===== config.mk =====
export PLATFORM = asap7
export DESIGN_NAME = demux16x8_buffered
export DESIGN_NICKNAME = d
export VERILOG_FILES = /design/src/rtl/demux16x8_buffered.sv
export SDC_FILE = /design/constraint.sdc
export NUM_CORES = 1
export LEC_CHECK = 0
export BUFFER_PORTS_ARGS = -buffer_cell BUFx2_ASAP7_75t_R
export CORE_ASPECT_RATIO = 2
export CORE_MARGIN = 1
export CORE_UTILIZATION = 40
export CORNER = TC
export DETAILED_ROUTE_END_ITERATION = 6
export PLACE_DENSITY = 0.65
export SETUP_SLACK_MARGIN = 50.0
export SYNTH_ARGS = -nofsm -noshare
export SYNTH_HDL_FRONTEND = slang
export SYNTH_SLANG_ARGS = --single-unit

===== constraint.sdc =====
# times in ps, capacitances in fF
create_clock -name clk -period 1240 [get_ports clk]
set_clock_uncertainty 10 [all_clocks]
set_input_delay 62 -clock clk [delete_from_list [all_inputs] [get_ports clk]]
set_output_delay 62 -clock clk [all_outputs]
set_load 0.5 [all_outputs]

===== src/rtl/demux16x8_buffered.sv =====
// rtl/demux16x8_buffered.sv - registered 1-to-8 demux into single-entry holding slots
// Each slot drains independently; input stalls only on a full, undrained target slot.
module demux16x8_buffered #(
    parameter int WIDTH     = 16,
    parameter int SEL_WIDTH = 3
) (
    input  logic                              clk,
    input  logic                              reset,
    input  logic [WIDTH-1:0]                  dataIn,
    input  logic [SEL_WIDTH-1:0]              selectInput,
    input  logic                              inValid,
    output logic                              inReady,
    output logic [(2**SEL_WIDTH)*WIDTH-1:0]   dataOut,
    output logic [(2**SEL_WIDTH)-1:0]         outValid,
    input  logic [(2**SEL_WIDTH)-1:0]         outReady,
    output logic [SEL_WIDTH:0]                pendingCount
);
    localparam int NUM_OUT = 2**SEL_WIDTH;

    logic [WIDTH-1:0]   r_data [NUM_OUT];
    logic [NUM_OUT-1:0] r_valid;
    logic [SEL_WIDTH:0] r_count;

    logic               w_accept;
    logic [NUM_OUT-1:0] w_valid_next;
    logic [SEL_WIDTH:0] w_count_next;

    assign inReady  = !reset && (!r_valid[selectInput] || outReady[selectInput]);
    assign w_accept = inValid && inReady;

    // A load on the same edge as a drain keeps the slot full with the new word.
    always_comb begin
        w_valid_next = r_valid & ~outReady;
        if (w_accept) begin
            w_valid_next[selectInput] = 1'b1;
        end
    end

    // Counting the next valid vector keeps pendingCount locked to popcount(outValid).
    always_comb begin
        w_count_next = '0;
        for (int i = 0; i < NUM_OUT; i++) begin
            w_count_next = w_count_next + (SEL_WIDTH+1)'(w_valid_next[i]);
        end
    end

    always_ff @(posedge clk) begin
        if (reset) begin
            r_valid <= '0;
            r_count <= '0;
            for (int i = 0; i < NUM_OUT; i++) begin
                r_data[i] <= '0;
            end
        end else begin
            r_valid <= w_valid_next;
            r_count <= w_count_next;
            if (w_accept) begin
                r_data[selectInput] <= dataIn;
            end
        end
    end

    for (genvar g = 0; g < NUM_OUT; g++) begin : g_pack
        assign dataOut[g*WIDTH +: WIDTH] = r_data[g];
    end

    assign outValid     = r_valid;
    assign pendingCount = r_count;

endmodule


Word-level counts from Yosys, hierarchy flattened
Memories as Yosys holds them, arrays and structs flattened.
Index checks and enable logic that the tools add are counted.
- register bits after elaboration: 12
- RAM bits: 128
- input port bits: 30
- output and inout port bits: 141
- word-level logic and storage cells: 37
- memories: 1
- memory list (name ; words ; width ; read ports ; clocked after Yosys merged registers in ; write ports ; RTL line ; text):
    r_data ; 8 ; 16 ; 8 ; 0 ; 8 ; 20 ; logic [WIDTH-1:0] r_data [NUM_OUT];
- add/subtract/negate cells: 7
- magnitude comparators: 2
- muxes and demuxes: 15
- bitwise gates (word level): 3
- reduce and logical (&&, ||, !) cells: 7
- operators by type and width (kind ; number):
    $add A4 B1 Y4 ; 4
    $mux W16 ; 1
    $reduce_or A16 Y1 ; 1
    $mux W1 ; 9
    $and A8 B8 Y8 ; 1
    $mux W8 ; 1
    $not A8 Y8 ; 1
    $or A8 B8 Y8 ; 1
    $bmux W1 S3 ; 2
    $add A3 B1 Y4 ; 1
    $lt A3 B4 Y1 const B ; 1
    $add A2 B1 Y3 ; 1
    $demux W1 S3 ; 1
    $ge A3 B1 Y1 const B ; 1
    $logic_and A1 B1 Y1 ; 3
    $mux W3 ; 1
    $add A1 B1 Y2 ; 1
    $logic_not A1 Y1 ; 2
    $logic_or A1 B1 Y1 ; 1

Depth between registers and ports, before layout
Gate-level depths: netlist (run 1).
- depth in word-level cells: 14
- depth in mapped cells: 18

Worst setup path before layout (run 1)
No wires, ideal clock.
- path type: input to register
- start point: input port selectInput[2]
- end point: register r_count[2], in the netlist pendingCount[2]
- data arrival time: 616.9 ps
- setup slack: 606.8 ps
- stages on the path: 15
- cell sequence: BUFx6f -> OR2x2 -> OAI22x1 -> AO221x2 -> AOI221x1 -> OR5x2 -> BUFx6f -> OAI21x1 -> FAx1 -> INVx1 -> FAx1 -> INVx1 -> FAx1 -> OR4x1 -> OA221x2
- word-level cells in the longest chain between the ends: 14
- elaborated cells between the ends (all ways): 22
- classes of those cells: 7 x add/sub; 2 x order compare; 7 x mux; 1 x bitwise; 5 x reduce/logical
- ends and longest elaborated chain (element ; RTL line ; text):
    start, declared ; 10 ; input logic [SEL_WIDTH-1:0] selectInput,
    branches (longest 6 deep; another with $lt A3 B4 Y1) ; - ;
    $mux W8 * ; 34 ; if (w_accept) begin
    named net w_valid_next[0] ; 25 ; logic [NUM_OUT-1:0] w_valid_next;
    $add A1 B1 Y2 * ; 43 ; w_count_next = w_count_next + (SEL_WIDTH+1)'(w_valid_next[i]);
    $add A2 B1 Y3 * ; 43 ;
    $add A3 B1 Y4 * ; 43 ;
    $add A4 B1 Y4 * (4 in series) ; 43 ;
    end signal, assigned ; 56 ; r_count <= w_count_next;
    end, declared ; 22 ; logic [SEL_WIDTH:0] r_count;
Mark *: on every way through the listed nets, which the timed path passes. The select of a mux whose other input is x is not followed.
A chain may end at the register's enable or synchronous reset.

Worst setup path after layout (run 1)
- start point: input port selectInput[0]
- end point: register r_count[2], in the netlist pendingCount[2]
The elaborated chain is that of the path after synthesis.

==> flow_metrics.py, run 1 <==
metrics = {
    "sta": {
        "tightest_slew_ps": 289,
        "finalCriticalPeriod_ps": 770,
        "post-route-period-util_pct": 62.1,
        "fin_setup_tns_ps": 0,
        "rsz0062_at_grt": "no",
        "hold_violations": 0,
        "fmax_mhz": 1300,
        "slew_viol_final": 0,
        "max_slew_margin_pct": 9.77,
        "hold_ws_ps": 1.91,
        "setup_viol": 0,
    },
    "power_and_ir_drop": {
        "p_per_area_mw_per_mm2": 2880,
        "p_leak_uw": 0.105,
        "ir_drop_uv": 1170,
    },
    "clock_network": {
        "clkTransAtPathRegs_ps": 15,
        "htreeDepth": 4,
        "postCtsSetupBuffers": 0,
        "clk_latency_ps": 85,
        "clock-root-buffer": "BUFx4",
        "numCtsBuffers": 17,
        "clock_sinks": 140,
        "clock_path_buffers": 2,
        "cts_tree": "built",
    },
    "drt": {
        "wl_m2_um": 816,
        "vias": 7400,
        "postRouteAntennaNets": 0,
        "first_pass_iters": 4,
        "m3WireLength_um": 1380,
        "drt-initial-drc-count": 187,
        "drc_errors": 0,
        "routedWlPerCell_um": 2.46,
        "drt_wl_total_um": 2560,
        "m4_length_um": 246,
        "vias_per_cell": 7.09,
    },
    "global_route": {
        "m3_usage_pct": 22.9,
        "grt_pass1_vias": 6781,
        "grt-busiest-layer": "M3",
        "overflow": 0,
        "grt_pass1_wl_um": 3760,
        "grt_use_m4_pct": 2.97,
        "m2_usage_pct": 20.1,
        "grt_max_degree": 89,
        "grt_usage_pct": 10.3,
    },
    "finish": {
        "final_cell_mix": "176 x BUFx2, 151 x INVx1, 140 x DFFHQNx1, 84 x AO32x1, 70 x AND3x1",
        "area_delta_synth_final_pct": 20.3,
        "layout_commonest_cell": "BUFx2",
        "num_antenna_cells": 0,
        "drive_gt1_share_pct": 29.1,
        "nets": 907,
    },
    "yosys": {
        "synth_top_area_share_pct": 44.8,
        "yosys.area.top_type": "DFFHQNx1",
        "yosysUniqueCellTypes": 37,
        "mappedNetlistNets": 772,
        "synth_area_leaders": "DFFHQNx1 45%, AO32x1 11%, INVx1 7.3%",
        "synthCells": 739,
        "syn-mean-instance-area_sq_um": 0.123,
        "syn-cell-area_sq_um": 91.1,
        "ys_seq_area_share_pct": 44.8,
        "synth_seq_cells": 140,
        "synth_warnings": 1,
    },
    "setup_path": {
        "cp_data_arrival_time_ps": 833,
        "worst_ep_required_time_ps": 1303,
        "path_class": "input pin to flop",
        "crit_path_start_kind": "input pin",
        "critPathCaptureType": "flop",
        "critPathMaxFanout": 32,
    },
    "place": {
        "routabilityCongestion": 0.574,
        "portBuffers": 170,
        "dp_hpwl_um": 1820,
    },
    "floorplanning": {
        "fp.dieArea_sq_um": 296,
        "die_y_um": 23.3,
        "io_pins": 171,
        "rows": 78,
        "start_util_pct": 40.7,
        "die-width_um": 12.7,
        "core_sq_um": 224,
    },
    "min_path": {
        "hold_path_class": "input pin to flop",
    },
    "outcome": {
        "status": "finished clean",
    },
    "job": {
        "max_cap_violations": 0,
    },
}
[area by class of cell]
| class | instances | area (sq um) |
|---|---|---|
| fill | 1247 | 114 |
| sequential | 140 | 40.8 |
| multi-input combinational | 384 | 38.6 |
| timing repair buffer | 178 | 13.0 |
| inverter | 153 | 6.74 |
| clock buffer | 23 | 5.07 |
| tap | 156 | 4.55 |
| clock inverter | 9 | 0.816 |
[layer usage]
metal  vias to the layer above  share of wire [%]
M6                           0                  0
M2                        3975                 32
M7                           -                  0
M1                        2789                  -
M5                           0                4.8
M3                         523                 54
M4                         113                9.6
[cells by family (layout without fill, tap and decap cells)]
logic type / after synthesis / in the layout / share of synthesized area, %
and+or+nand+nor: 218 / 218 / 21.9
buffers and inverters: 215 / 363 / 12.9
AOI/OAI and AO/OA: 160 / 160 / 19.2
DFF: 140 / 140 / 44.8
adders and majority gates: 4 / 4 / 0.816
xor gates and xnor gates: 2 / 2 / 0.352
[where the power goes]
| part | internal, uW | switching (uW) | total (uW) |
|---|---|---|---|
| clock | 89.8 | 57.2 | 147 |
| combinational | 10.8 | 17.2 | 28.0 |
| sequential | 139 | 1.47 | 140 |
| total | 239 | 75.9 | 315 |
[flip-flops by register name, summed over array words and instances (netlist names)]
register      cells
r_data          128
outValid          8
pendingCount      4
[worst max-delay path, stage by stage]
cell and delay (ps):
BUFx2 55, BUFx3 63, NOR2x2 52, AND3x1 38, AO221x2 41, AOI221x1 41
OR4x1 73, OAI21x1 33, FAx1 79, INVx1 19, FAx1 62, INVx1 18
FAx1 82, OR4x1 60, OA221x2 41
[per-stage QoR]
stage	total power, uW	worst slack [ps]	util, %	std cells	cell area, sq um
floorplan	164	607	-	739	91.1
global placement	172	415	46.1	1006	103
detailed placement	172	405	46.1	1006	103
CTS	316	485	48.8	1041	109
global route	321	445	48.9	1043	110
finish	315	470	48.9	1043	110
[timing repair]
item / in CTS / in global routing
gates resized for setup: 0 / 0
hold endpoints to repair: 3 / 2
hold buffers: 3 / 2
[worst paths after layout]
kind                                   start                    endpoint  slack (ps)  cells after the start
setup / recovery              selectInput[0]  pendingCount[2]$_SDFF_PP0_         470                     15
hold / removal                         reset      outValid[2]$_SDFF_PP0_           2                      3
setup reg to reg      outValid[1]$_SDFF_PP0_  pendingCount[2]$_SDFF_PP0_         558                     13
hold reg to reg   r_data[0][6]$_SDFFCE_PN0P_  r_data[0][6]$_SDFFCE_PN0P_          57                      2
[synthesized netlist by cell type]
library cell,count
BUFx2,50
INVx3,1
AO32x1,84
BUFx6f,5
AOI21x1,1
AND3x2,2
OA211x2,1
BUFx4f,1
NAND2x1,8
MAJx2,1
OR3x1,7
AND4x1,33
DFFHQNx1,140
OR5x2,1
OR5x1,1
OA21x2,4
OAI22x1,1
OA31x2,1
AOI22x1,1
AO21x1,56
AO221x2,1
NOR3x1,2
NOR2x1,56
OA221x2,1
AND5x1,2
INVx1,152
BUFx3,6
NOR2x2,1
FAx1,3
XNOR2x2,2
OR2x2,6
AND2x2,24
AOI221x1,2
OR4x1,5
AO221x1,1
AND3x1,70
OAI21x1,6
Note: power is estimated with default switching activity, not from simulation.
==> run 2: changes to the inputs <==
clock period = 742 ps   (was 1240 ps; I/O delays follow)
==> run 2 against run 1 <==
  * Cell area up 2.3%
  * Critical path type is now flop to flop
  * Largest cell class unchanged
  * First-iteration DRC count rose by 18%
  * Worst setup slack got worse by 360 ps
  * Sequential share of layout area is 0.84 points lower
  * Highest routed layer unchanged
==> flow_metrics.py, run 2 (synthesized netlist as in run 1, its figures left out) <==
metrics = {
    "outcome": {
        "status": "finished clean",
    },
    "sta": {
        "finalCriticalPeriod_ps": 634,
        "fin_setup_tns_ps": 0,
        "slew_viol_final": 0,
        "setup_viol": 0,
        "tightest_slew_ps": 231,
        "rsz0062_at_grt": "no",
        "post-route-period-util_pct": 85.4,
        "setup_slack_ps": 108,
        "fmax_mhz": 1580,
        "hold_ws_ps": 4.73,
        "max_slew_margin_pct": 27.9,
        "hold_violations": 0,
    },
    "finish": {
        "layout_commonest_cell": "BUFx2",
        "largest_reg_flops": 128,
        "n_fill_cell": 1274,
        "drive_gt1_share_pct": 32.0,
        "num_antenna_cells": 0,
        "multi_input_area_sq_um": 38.6,
        "final_cell_mix": "205 x BUFx2, 151 x INVx1, 140 x DFFHQNx1, 84 x AO32x1, 70 x AND3x1",
        "regMostFlops": "r_data",
        "area_delta_synth_final_pct": 23.1,
        "nets": 945,
        "regArea_sq_um": 40.8,
    },
    "place": {
        "dp_hpwl_um": 1790,
        "pre_cts_ws_ps": 66.9,
        "routabilityCongestion": 0.551,
        "portBuffers": 170,
    },
    "setup_path": {
        "path_delay_family": "adder cells",
        "critPathCaptureType": "flop",
        "max_stage_delay_ps": 82,
        "path_class": "flop to flop",
        "worst_ep_required_time_ps": 809,
        "crit_path_start_kind": "flop",
        "cp_slowest_cell": "FAx1",
        "cp_data_arrival_time_ps": 701,
        "path_cells": "NOR2x1, AO21x1, AOI22x1, AOI221x1, OR5x2, OAI21x1, FAx1, INVx1, FAx1, INVx1, FAx1, OR4x1, OA221x2",
        "critPathMaxFanout": 7,
        "cp_common_cell": "FAx1",
        "timing.rr.start": "outValid[1]$_SDFF_PP0_",
        "worst-path-buf-inv": 2,
        "crit_path_start": "outValid[1]$_SDFF_PP0_",
    },
    "clock_network": {
        "clk_latency_ps": 84,
        "ctsResizeCount": 0,
        "clock-root-buffer": "BUFx4",
        "postCtsSetupBuffers": 0,
        "clock_sinks": 140,
        "cts_tree": "built",
        "ctsHoldBuffers": 33,
        "clkTransAtPathRegs_ps": 15,
        "numCtsBuffers": 17,
        "htreeDepth": 4,
        "clock_path_buffers": 2,
    },
    "power_and_ir_drop": {
        "p_per_area_mw_per_mm2": 4620,
        "p_leak_uw": 0.107,
        "p_total_uw": 518,
        "ir_drop_uv": 2420,
    },
    "floorplanning": {
        "start_util_pct": 40.7,
        "core_sq_um": 224,
        "fp.dieArea_sq_um": 296,
        "die_y_um": 23.3,
        "io_pins": 171,
        "rows": 78,
        "die-width_um": 12.7,
    },
    "min_path": {
        "hold_path_class": "input pin to flop",
        "hp-start": "outReady[6]",
    },
    "global_route": {
        "grt_max_degree": 88,
        "m2_usage_pct": 20.3,
        "grt_usage_pct": 10.6,
        "grt_pass1_wl_um": 3830,
        "grt-busiest-layer": "M3",
        "m3_usage_pct": 24.0,
        "grt_pass1_vias": 6809,
        "overflow": 0,
        "grt_use_m4_pct": 3.51,
    },
    "drt": {
        "drt_wl_total_um": 2630,
        "drc_errors": 0,
        "routedWlPerCell_um": 2.43,
        "drt-initial-drc-count": 220,
        "vias": 7431,
        "vias_per_cell": 6.87,
        "first_pass_iters": 4,
        "postRouteAntennaNets": 0,
    },
    "job": {
        "max_cap_violations": 0,
    },
}
## run 2: worst paths after layout
path / cells past startpoint / to / slack, ps
max: 13 / pendingCount[2]$_SDFF_PP0_ / 108
min: 5 / outValid[6]$_SDFF_PP0_ / 5
max reg2reg: 13 / pendingCount[2]$_SDFF_PP0_ / 108
min reg2reg: 2 / r_data[7][6]$_SDFFCE_PN0P_ / 57
## run 2: tightest hold or removal path, delay by kind of cell
kind                   cells  cell delay (ps)
AND/OR/NAND/NOR            2               21
buffers and inverters      3               53
## run 2: layer usage
layer | wire [um] | vias up
M7 | 0 | -
M1 | - | 2865
M2 | 902 | 3991
M4 | 219 | 100
M5 | 99 | 0
M6 | 0 | 0
M3 | 1410 | 475
## run 2: final cells by class
class	count	share of cell area, %
Clock buffer	26	4.47
Clock inverter	6	0.455
Inverter	153	6.01
Multi-Input combinational cell	384	34.4
Sequential cell	140	36.4
Tap cell	156	4.06
Timing Repair Buffer	216	14.2
## run 2: per-stage QoR
stage / area (sq um) / util [%] / instances
detailed placement: 104 / 46.5 / 1015
global placement: 104 / 46.5 / 1015
finish: 112 / 50.0 / 1081
global route: 112 / 50.0 / 1081
CTS: 112 / 50.0 / 1080
floorplan: 91.1 / - / 739
## run 2: report_power, final
group | switching, uW | internal (uW) | total, uW | leakage [uW]
Combinational | 30.0 | 20.4 | 50.4 | 0.0685
Clock | 92.0 | 141 | 233 | 0.00794
Sequential | 2.38 | 232 | 235 | 0.0308
Total | 124 | 393 | 518 | 0.107
